[src/rtl/calc_pkg.sv]
// Shared types and constants for the calculator add/sub sequencer.
// Holds the sequencer state encoding, operation codes and the result validity rule.
package calc_pkg;

   typedef enum logic [1:0] {
      IDLE = 2'd0,
      RUN  = 2'd1,
      DONE = 2'd2
   } seq_state_t;

   localparam logic OP_ADD = 1'b0;
   localparam logic OP_SUB = 1'b1;

   localparam int DEFAULT_SLICE = 4;

   // Unsigned: a subtract is valid without borrow (carry=1), an add without carry-out.
   // Signed: overflow when the carry into and out of the sign bit disagree.
   function automatic logic seq_valid(input logic sub, input logic sgn,
                                      input logic co, input logic cmsb);
      logic v;
      if (sgn)
         v = ~(co ^ cmsb);
      else if (sub == OP_SUB)
         v = co;
      else
         v = ~co;
      return v;
   endfunction

endpackage

[src/rtl/addsub_slice.sv]
// SLICE-bit combinational ripple-carry adder slice.
// Reports both the carry-out and the carry into the slice MSB for signed overflow detection.
module addsub_slice #(
   parameter int SLICE = 4
) (
   input  logic [SLICE-1:0] a,
   input  logic [SLICE-1:0] b,
   input  logic             cin,
   output logic [SLICE-1:0] sum,
   output logic             cout,
   output logic             c_msb
);

   logic [SLICE:0] c;

   always_comb begin
      c      = '0;
      sum    = '0;
      c[0]   = cin;
      for (int i = 0; i < SLICE; i++) begin
         sum[i]   = a[i] ^ b[i] ^ c[i];
         c[i+1]   = (a[i] & b[i]) | (a[i] & c[i]) | (b[i] & c[i]);
      end
   end

   assign cout  = c[SLICE];
   assign c_msb = c[SLICE-1];

endmodule

[src/rtl/addsub_slice_sequencer.sv]
// Time-shares one add/sub slice to compute a WIDTH-bit A+B or A-B, LSB slice first.
// Optional sticky error flag (ports clrErr/errSticky) enabled by defining SEQ_STICKY_ERR_EN.
module addsub_slice_sequencer
   import calc_pkg::*;
#(
   parameter int WIDTH = 8,
   parameter int SLICE = DEFAULT_SLICE
) (
   input  logic             clk,
   input  logic             rst,
   input  logic             start,
   input  logic             addSub,
   input  logic             isSigned,
   input  logic [WIDTH-1:0] a,
   input  logic [WIDTH-1:0] b,
`ifdef SEQ_STICKY_ERR_EN
   input  logic             clrErr,
   output logic             errSticky,
`endif
   output logic             busy,
   output logic             done,
   output logic [WIDTH-1:0] result,
   output logic             valid
);

   localparam int NSLICE = WIDTH / SLICE;
   localparam int IDXW   = (NSLICE > 1) ? $clog2(NSLICE) : 1;

   seq_state_t       state;
   logic [WIDTH-1:0] a_reg;
   logic [WIDTH-1:0] b_reg;
   logic             op_sub;
   logic             op_signed;
   logic             carry;
   logic [IDXW-1:0]  idx;

   logic [SLICE-1:0] slice_a;
   logic [SLICE-1:0] slice_b;
   logic [SLICE-1:0] slice_sum;
   logic             slice_cout;
   logic             slice_cmsb;
   logic             last;

   assign slice_a = a_reg[int'(idx) * SLICE +: SLICE];
   assign slice_b = b_reg[int'(idx) * SLICE +: SLICE];
   assign last    = (idx == IDXW'(NSLICE - 1));

   addsub_slice #(.SLICE(SLICE)) u_slice (
      .a     (slice_a),
      .b     (slice_b),
      .cin   (carry),
      .sum   (slice_sum),
      .cout  (slice_cout),
      .c_msb (slice_cmsb)
   );

   // B is stored pre-inverted and the carry seeded with addSub, so subtraction is A + ~B + 1.
   always_ff @(posedge clk) begin
      if (rst) begin
         state     <= IDLE;
         busy      <= 1'b0;
         done      <= 1'b0;
         result    <= '0;
         valid     <= 1'b0;
         carry     <= 1'b0;
         idx       <= '0;
         a_reg     <= '0;
         b_reg     <= '0;
         op_sub    <= OP_ADD;
         op_signed <= 1'b0;
      end else begin
         case (state)
            IDLE, DONE: begin
               done <= 1'b0;
               if (start) begin
                  a_reg     <= a;
                  b_reg     <= b ^ {WIDTH{addSub}};
                  op_sub    <= addSub;
                  op_signed <= isSigned;
                  carry     <= addSub;
                  idx       <= '0;
                  state     <= RUN;
                  busy      <= 1'b1;
               end else begin
                  state <= IDLE;
               end
            end
            RUN: begin
               result[int'(idx) * SLICE +: SLICE] <= slice_sum;
               carry <= slice_cout;
               if (last) begin
                  valid <= seq_valid(op_sub, op_signed, slice_cout, slice_cmsb);
                  idx   <= '0;
                  state <= DONE;
                  busy  <= 1'b0;
                  done  <= 1'b1;
               end else begin
                  idx <= idx + 1'b1;
               end
            end
            default: begin
               state <= IDLE;
               busy  <= 1'b0;
               done  <= 1'b0;
            end
         endcase
      end
   end

`ifdef SEQ_STICKY_ERR_EN
   // Set takes priority over clear so an error in the clearing cycle is not lost.
   always_ff @(posedge clk) begin
      if (rst)
         errSticky <= 1'b0;
      else if (done && !valid)
         errSticky <= 1'b1;
      else if (clrErr)
         errSticky <= 1'b0;
   end
`endif

endmodule

[config.mk]
export PLATFORM = asap7
export DESIGN_NAME = addsub_slice_sequencer
export DESIGN_NICKNAME = d
export VERILOG_FILES = /design/src/rtl/calc_pkg.sv /design/src/rtl/addsub_slice.sv /design/src/rtl/addsub_slice_sequencer.sv
export SDC_FILE = /design/constraint.sdc
export NUM_CORES = 1
export LEC_CHECK = 0
export BUFFER_PORTS_ARGS = -buffer_cell BUFx2_ASAP7_75t_R
export CAP_MARGIN = 20
export CORE_AREA = 1.2 1.2 7.5 7.7
export CORNER = TC
export DETAILED_ROUTE_END_ITERATION = 7
export DIE_AREA = 0 0 8.7 8.9
export PLACE_DENSITY = 0.83
export SYNTH_ARGS = -nofsm -noshare
export SYNTH_HDL_FRONTEND = slang
export SYNTH_SLANG_ARGS = --single-unit
[constraint.sdc]
# times in ps, capacitances in fF
create_clock -name clk -period 650 [get_ports clk]
set_input_delay 65 -clock clk [delete_from_list [all_inputs] [get_ports clk]]
set_output_delay 65 -clock clk [all_outputs]
set_load 1 [all_outputs]
* Word level (Yosys, flattened, before mapping)
Cells that the tools add are included.
** Operators by class
- Add/sub/neg operators :: 2
- Eq/ne operators :: 4
- Shift-type cells :: 4
- Mux-type cells :: 14
- Bitwise gates (word level) :: 33
- Reductions and logical operators :: 8
** Operators by type and width (count)
- $neg A3 Y33 :: 1
- $shift A4 B33 Y8 const A :: 1
- $shiftx A4 B33 Y8 :: 1
- $shiftx A8 B4 Y4 :: 2
- $and A1 B1 Y1 :: 12
- $xor A1 B1 Y1 :: 9
- $bwmux W8 :: 1
- $mux W1 :: 8
- $or A1 B1 Y1 :: 8
- $reduce_and A2 Y1 :: 4
- $xor A8 B8 Y8 :: 1
- $pmux W1 S2 :: 3
- $ne A2 B2 Y1 const B :: 2
- $pmux W2 S2 :: 1
- $reduce_or A2 Y1 :: 2
- $not A1 Y1 :: 3
- $eq A2 B1 Y1 const B :: 1
- $eq A2 B2 Y1 const B :: 1
- $logic_not A2 Y1 :: 1
- $mux W2 :: 1
- $reduce_bool A2 Y1 :: 1
- $add A1 B1 Y1 const B :: 1
** Storage, ports and cells
- Register bits :: 33
- Bits of input ports :: 21
- Output and inout port bits :: 11
- Word-level logic and storage cells :: 76

* Depth between registers and ports, before layout
Gate-level depths: netlist (run 1).
- Depth in word-level cells :: 16
- Depth in mapped cells :: 13
- Mapped depth without buffers :: 12

* Hierarchy
A second synthesis (run 1) with hierarchy kept.
** Unflattened totals
- Cells, all modules :: 177
- Area, all modules :: 23.401 um^2
** By module, submodules not included
- addsub_slice_sequencer :: times used 1, cells each 165, area an instance 22.001 um^2, seq. area each 9.623 um^2
- addsub_slice :: times used 1, cells each 12, area an instance 1.400 um^2, seq. area each 0.000 um^2

* Worst setup path after synthesis (run 1)
OpenSTA, ideal clock, no wires.
- Path kind :: reg2reg
- Start :: reg idx
- End :: reg valid
- Library setup time :: 19.7 ps
- Data arrival time :: 348.7 ps
- Data required time :: 630.3 ps
- Path slack :: 281.6 ps
- Cell stages (with the launch flop) :: 14
- Path buffers :: 1
- Clock period less this slack :: 368.4 ps
- Path through :: DFFHQNx1 BUFx6f AND2x2 AO21x1 FAx1 INVx1 FAx1 INVx1 FAx1 INVx1 FAx1 INVx1 AOI21x1 OA31x2
** Between the ends
- Word-level cells in the longest chain between the ends :: 16
- Elaborated cells between the ends (all ways) :: 28
- Classes of those cells :: 2 x shift; 2 x mux; 23 x bitwise; 1 x reduce/logical
** RTL lines
- from (decl) :: RTL line addsub_slice_sequencer.sv:35 : logic [IDXW-1:0] idx;
- from (signal assigned) :: RTL line addsub_slice_sequencer.sv:98 : idx <= idx + 1'b1;
- $shiftx A8 B4 Y4, on equally long branches :: RTL line addsub_slice_sequencer.sv:44, addsub_slice_sequencer.sv:45
- $and A1 B1 Y1 :: RTL line addsub_slice.sv:22 : c[i+1] = (a[i] & b[i]) | (a[i] & c[i]) | (b[i] & c[i]);
- $or A1 B1 Y1 (2 in series) :: RTL line addsub_slice.sv:22
- $and A1 B1 Y1 :: RTL line addsub_slice.sv:22
- $or A1 B1 Y1 (2 in series) :: RTL line addsub_slice.sv:22
- $and A1 B1 Y1 :: RTL line addsub_slice.sv:22
- $or A1 B1 Y1 (2 in series) :: RTL line addsub_slice.sv:22
- $and A1 B1 Y1 :: RTL line addsub_slice.sv:22
- $or A1 B1 Y1 (2 in series) :: RTL line addsub_slice.sv:22
- $not A1 Y1 / $xor A1 B1 Y1 (equally long branches) :: RTL line calc_pkg.sv:26, calc_pkg.sv:22
- $mux W1 / $not A1 Y1 (equally long branches) :: RTL line calc_pkg.sv:23, calc_pkg.sv:22
- $mux W1 :: RTL line calc_pkg.sv:21 : if (sgn)
- to (signal assigned) :: RTL line addsub_slice_sequencer.sv:92 : valid <= seq_valid(op_sub, op_signed, slice_cout, slice_cmsb);
- to (decl) :: RTL line addsub_slice_sequencer.sv:23 : output logic valid
Several ways; a longest one is shown, not always the timed one.
A chain may end at the register's enable or synchronous reset.

* Worst setup path after layout (run 1)
Ends and elaborated chain as after synthesis.

==> impl_metrics.env, run 1 <==
export IMPL_ys_top_cells_by_count="DFFHQNx1, OA211x2, NAND2x1, INVx1, AND2x2"
export IMPL_hp_class="in -> reg"
export IMPL_critical_path_startpoint_type="flip-flop"
export IMPL_worstSetupEndpointType="flip-flop"
export IMPL_leakagePower_uw=0.0205
export IMPL_cts_setup_buffers=0
export IMPL_cts_hold_buffers_added=0
export IMPL_diodes=0
export IMPL_synth_top_area_share=0.427
export IMPL_grtUsagem4=0.0294
export IMPL_ys_seq_area_frac=0.427
export IMPL_gp_congestion=0.474
export IMPL_ys_types=21
export IMPL_max_cap_viol_count=0
export IMPL_root_buffer="BUFx2"
export IMPL_crit_type="reg -> reg"
export IMPL_vias=1379
export IMPL_cts_clk_slew_worst_paths_ps=28
export IMPL_coreArea_sq_um=38.6
export IMPL_syn_area_sq_um=22.5
export IMPL_grt_max_degree=38
export IMPL_clock_latency_ps=50
export IMPL_top_usage_layer="M2"
export IMPL_ys_ff_latch=33
export IMPL_worst_path_buf_inv=5
export IMPL_cts_resized=0
export IMPL_syn_avg_cell_area_sq_um=0.137
export IMPL_grt_pass1_vias=1380
export IMPL_drtIter0Drc=10
export IMPL_dp_hpwl_um=275
export IMPL_cp_top_family="buffers and inverters"
export IMPL_yosys_warnings=1
export IMPL_die_w_um=8.70
export IMPL_clockBufferDepth=2
export IMPL_status="completed"
export IMPL_drive_above_1_share=0.455
export IMPL_routed_wl_um=354
export IMPL_grt_usage=0.0602
export IMPL_p_per_area_mw_per_mm2=5280
export IMPL_setup_violations=0
export IMPL_ant_nets=0
export IMPL_cts_sinks=33
export IMPL_synth_main_ff_cell="DFFHQNx1"
export IMPL_fin_util=0.668
export IMPL_die_area_sq_um=77.4
export IMPL_rows=23
export IMPL_whs_ps=34.7
export IMPL_relSlewSlack=0.502
export IMPL_grtUsagem3=0.115
export IMPL_io_pins=32
export IMPL_final_nets=217
export IMPL_area_growth_pct=14.4
export IMPL_finalHoldViolations=0
export IMPL_worstPathCellList="INVx2, AO21x1, FAx1, INVx1, FAx1, INVx1, FAx1, INVx1, FAx1, INVx1, AOI21x1, OA31x2"
export IMPL_rsz0062_at_grt="false"
export IMPL_peakVddDrop_v=0.00154
export IMPL_slowest_delay_ps=88
export IMPL_skew_ps=4.32
export IMPL_synth_area_leader_cell="DFFHQNx1"
export IMPL_portBuffers=31
export IMPL_finalSetupTns_ps=0
export IMPL_die_h_um=8.90
export IMPL_yosys_cell_count_top_type="DFFHQNx1"
export IMPL_r2r_slack_ps=249
export IMPL_cts_htree_levels=2
export IMPL_cp_max_fo=11
export IMPL_crit_arrival_ps=439
export IMPL_fin_crit_sh=0.618
export IMPL_avgViaCountPerCell=5.82
export IMPL_synth_nets=189
export IMPL_m2_usage=0.120
export IMPL_postPlaceCellArea_sq_um=25.2
export IMPL_required_ps=688
export IMPL_wl_per_cell_um=1.49
export IMPL_grt_overflow=0
export IMPL_worst_slew_pin_slew_ps=159
export IMPL_crit_slowest_cell="DFFHQNx1"
export IMPL_fmax_ghz=2.49
export IMPL_synthTopCellsByArea="DFFHQNx1, OA211x2, NAND2x1, XOR2x2, AND2x2"
export IMPL_drc=0
export IMPL_timing_final_crit_period_ps=401
export IMPL_tritoncts="done"
export IMPL_drtPass1Iterations=2
export IMPL_async_flop_share=0
export IMPL_drv_slew=0
export IMPL_initial_core_util=0.584
export IMPL_grt_pass1_wl_um=600
export IMPL_syn_instance_count=164
export IMPL_fin_area_sq_um=25.8
export IMPL_cts_buffers=5
-- final cells by class --
type	count	area, sq um
inverter	21	0.933
timing repair buffer	31	2.26
tap	46	1.34
fill	206	12.8
multi-input combinational	100	11.0
clock buffer	6	0.569
sequential	33	9.62
-- through the flow --
stage | cells | setup slack (ps) | total power (uW)
after CTS | 237 | 250 | 136
after floorplan | 164 | 282 | 101
after global placement | 231 | 261 | 105
final | 237 | 249 | 136
after detailed placement | 231 | 249 | 106
after global routing | 237 | 226 | 140
-- cell usage in the layout, fill, tap and decap left out --
cell type	count
AOI21x1	5
AO21x1	8
AND2x2	10
OA211x2	27
NAND2x1	26
OA31x2	1
AO221x1	1
FAx1	4
INVx2	1
INVx1	20
DFFHQNx1	33
NAND2x2	1
BUFx10	1
OR2x2	2
OR3x1	4
BUFx2	36
XOR2x2	8
AND3x1	1
NOR2x1	1
AOI22x1	1
-- layer usage --
| layer | vias up | wire length, um |
|---|---|---|
| M2 | 704 | 137 |
| M7 | - | 0 |
| M3 | 72 | 163 |
| M4 | 18 | 33 |
| M6 | 0 | 0 |
| M5 | 0 | 20 |
| M1 | 585 | - |
-- final timing paths --
path | start | end | cells past startpoint
setup / recovery | idx$_SDFFE_PP0P_ | valid$_SDFFE_PP0P_ | 12
hold / removal | rst | idx$_SDFFE_PP0P_ | 2
setup reg to reg | idx$_SDFFE_PP0P_ | valid$_SDFFE_PP0P_ | 12
hold reg to reg | busy$_SDFFE_PP0P_ | busy$_SDFFE_PP0P_ | 2
-- power breakdown --
group | leakage [uW] | internal [uW] | switching, uW
Sequential | 0.00742 | 66.5 | 4.05
Combinational | 0.0124 | 17.5 | 15.4
Clock | 0.000648 | 14.3 | 18.1
Total | 0.0205 | 98.3 | 37.6
-- kinds of logic (layout without fill, tap and decap cells) --
group                    Yosys count  in the layout  synth area share
AO/OA/AOI/OAI                     43             43             0.220
XOR/XNOR                           8              8            0.0570
flip-flops                        33             33             0.427
adder cells (fa/ha/maj)            4              4            0.0363
AND/OR/NAND/NOR                   45             45             0.177
buffers and inverters             31             58            0.0823
(Power assumes the default switching activity.)
==> run 2, diff against run 1 <==
--- a/config.mk
+++ b/config.mk
@@ -7,11 +7,11 @@
 export LEC_CHECK = 0
 export BUFFER_PORTS_ARGS = -buffer_cell BUFx2_ASAP7_75t_R
 export CAP_MARGIN = 20
-export CORE_AREA = 1.2 1.2 7.5 7.7
+export CORE_AREA = 1.2 1.2 7.7 7.9
 export CORNER = TC
 export DETAILED_ROUTE_END_ITERATION = 7
-export DIE_AREA = 0 0 8.7 8.9
-export PLACE_DENSITY = 0.83
+export DIE_AREA = 0 0 8.9 9.1
+export PLACE_DENSITY = 0.79
 export SYNTH_ARGS = -nofsm -noshare
 export SYNTH_HDL_FRONTEND = slang
 export SYNTH_SLANG_ARGS = --single-unit
==> constraint.sdc (replaced) <==
# times in ps, capacitances in fF
create_clock -name clk -period 370 [get_ports clk]
set_input_delay 37 -clock clk [delete_from_list [all_inputs] [get_ports clk]]
set_output_delay 37 -clock clk [all_outputs]
set_load 1 [all_outputs]
==> run 2 against run 1 <==
Net effect:
- hold slack got worse by 28 ps
- register-to-register slack got worse by 240 ps
- final area increased by 2.0%
- die area increased by 4.6%
- clock power increased by 68%
- critical path depth unchanged
- sequential cell count unchanged
- core utilization decreased by 3.7 points
- clock-buffer cell count increased by 2
- via count increased by 6.0%
- largest cell class unchanged
- largest power group unchanged
==> impl_metrics.env, run 2 (synthesis gave the netlist of run 1 again) <==
export IMPL_status="completed"
export IMPL_p_sw_frac=0.283
export IMPL_gp_congestion=0.479
export IMPL_fmax_ghz=2.76
export IMPL_initial_core_util=0.541
export IMPL_die_w_um=8.90
export IMPL_multi_input_area_sq_um=11.0
export IMPL_root_buffer="BUFx2"
export IMPL_io_pins=32
export IMPL_grt_usage=0.0616
export IMPL_grt_pass1_wl_um=625
export IMPL_area_growth_pct=16.7
export IMPL_relSlewSlack=0.491
export IMPL_required_ps=409
export IMPL_hp_class="in -> reg"
export IMPL_p_seq_frac=0.517
export IMPL_final_cell_mix="BUFx2, DFFHQNx1, OA211x2"
export IMPL_ant_nets=0
export IMPL_die_h_um=9.10
export IMPL_fill_cells=225
export IMPL_cp_max_fo=6
export IMPL_regArea_sq_um=9.62
export IMPL_worstSetupEndpointType="flip-flop"
export IMPL_grt_pass1_vias=1471
export IMPL_finalSetupTns_ps=0
export IMPL_drive_above_1_share=0.475
export IMPL_whs_ps=6.35
export IMPL_max_cap_viol_count=0
export IMPL_fin_crit_sh=0.978
export IMPL_drtIter0Drc=11
export IMPL_portBuffers=31
export IMPL_cts_setup_buffers=0
export IMPL_timing_final_crit_period_ps=362
export IMPL_vias=1462
export IMPL_rsz0062_at_grt="true"
export IMPL_p_per_area_mw_per_mm2=9080
export IMPL_crit_arrival_ps=400
export IMPL_pwr_share_comb=0.256
export IMPL_skew_ps=3.86
export IMPL_clock_latency_ps=50
export IMPL_routed_wl_um=367
export IMPL_cts_sinks=33
export IMPL_clockBufferDepth=2
export IMPL_die_area_sq_um=81.0
export IMPL_drc=0
export IMPL_grt_overflow=0
export IMPL_crit_type="reg -> reg"
export IMPL_intPower_uw=171
export IMPL_drtPass1Iterations=2
export IMPL_cts_buffers=5
export IMPL_rows=24
export IMPL_cts_htree_levels=2
export IMPL_switching_power_uw=67.5
export IMPL_coreArea_sq_um=41.6
export IMPL_final_common_cell="BUFx2"
export IMPL_grt_max_degree=38
export IMPL_clkPwrFrac=0.227
export IMPL_final_nets=222
export IMPL_peakVddDrop_v=0.00164
export IMPL_drv_slew=0
export IMPL_wl_per_cell_um=1.49
export IMPL_finalHoldViolations=0
export IMPL_avgViaCountPerCell=5.94
export IMPL_cts_clk_slew_worst_paths_ps=29
export IMPL_dp_hpwl_um=279
export IMPL_diodes=0
export IMPL_worst_slew_pin_slew_ps=163
export IMPL_leakagePower_uw=0.0211
export IMPL_setup_violations=0
export IMPL_tritoncts="done"
export IMPL_critical_path_startpoint_type="flip-flop"
==> run 2: changes by cell type in the layout (fill, tap and decap cells not counted) <==
| cell | previous run | this run |
|---|---|---|
| BUFx3 | 0 | 5 |
| BUFx2 | 36 | 39 |
| BUFx10 | 1 | 0 |
==> run 2: layout make-up <==
cell class / instances / share of cell area
Multi-Input combinational cell: 100 / 0.420
Timing Repair Buffer: 36 / 0.103
Clock buffer: 8 / 0.0222
Sequential cell: 33 / 0.366
Inverter: 21 / 0.0355
Tap cell: 48 / 0.0533
==> run 2: through the flow <==
stage                      util  cells  worst slack (ps)  power [uW]  cell area, sq um
after detailed placement  0.617    238              2.95         189              25.7
after CTS                 0.631    246             0.731         239              26.3
after global routing      0.631    246             -10.7         246              26.3
final                     0.631    246              8.18         239              26.3
after global placement    0.617    238              8.64         187              25.7
after floorplan               -    164              1.60         177              22.5
==> run 2: critical path, stage by stage, from the launching register on <==
cell and delay [ps]:
DFFHQNx1 72, AND2x2 30, AO21x1 27, FAx1 25, INVx1 17, FAx1 22
INVx1 17, FAx1 22, INVx1 20, FAx1 29, INVx1 21, AOI21x1 18
OA31x2 28
==> run 2: final timing paths <==
kind / slack [ps] / startpoint / cells after the start / to
min reg2reg: 75 / done$_SDFFE_PP0P_ / 2 / done$_SDFFE_PP0P_
min: 6 / rst / 2 / state[0]$_SDFFE_PP0P_
max: 8 / idx$_SDFFE_PP0P_ / 12 / valid$_SDFFE_PP0P_
max reg2reg: 8 / idx$_SDFFE_PP0P_ / 12 / valid$_SDFFE_PP0P_
==> run 2: repair_timing <==
item / 4_1_cts / 5_1_grt
resized for setup: 0 / 0
hold endpoints to repair: 0 / 0
hold buffers: 0 / 0
endpoints found under the setup margin: 0 / 4
==> run 2: layer usage <==
layer  vias to the layer above  global-route usage  wire [um]
M3                          64               0.127        185
M2                         784               0.115        135
M5                           0              0.0313         17
M4                          17              0.0270         28
M6                           0                   0          0
M7                           -                   0          0
M1                         597                   -          -
==> run 2: power groups by stage <==
stage | clock, uW | sequential, uW | combinational [uW]
floorplan | 0 | 127 | 50.5
global route | 57.5 | 124 | 64.5
global placement | 0 | 128 | 59.7
finish | 54.3 | 123 | 61.0
CTS | 54.4 | 123 | 61.2
detailed placement | 0 | 128 | 61.0
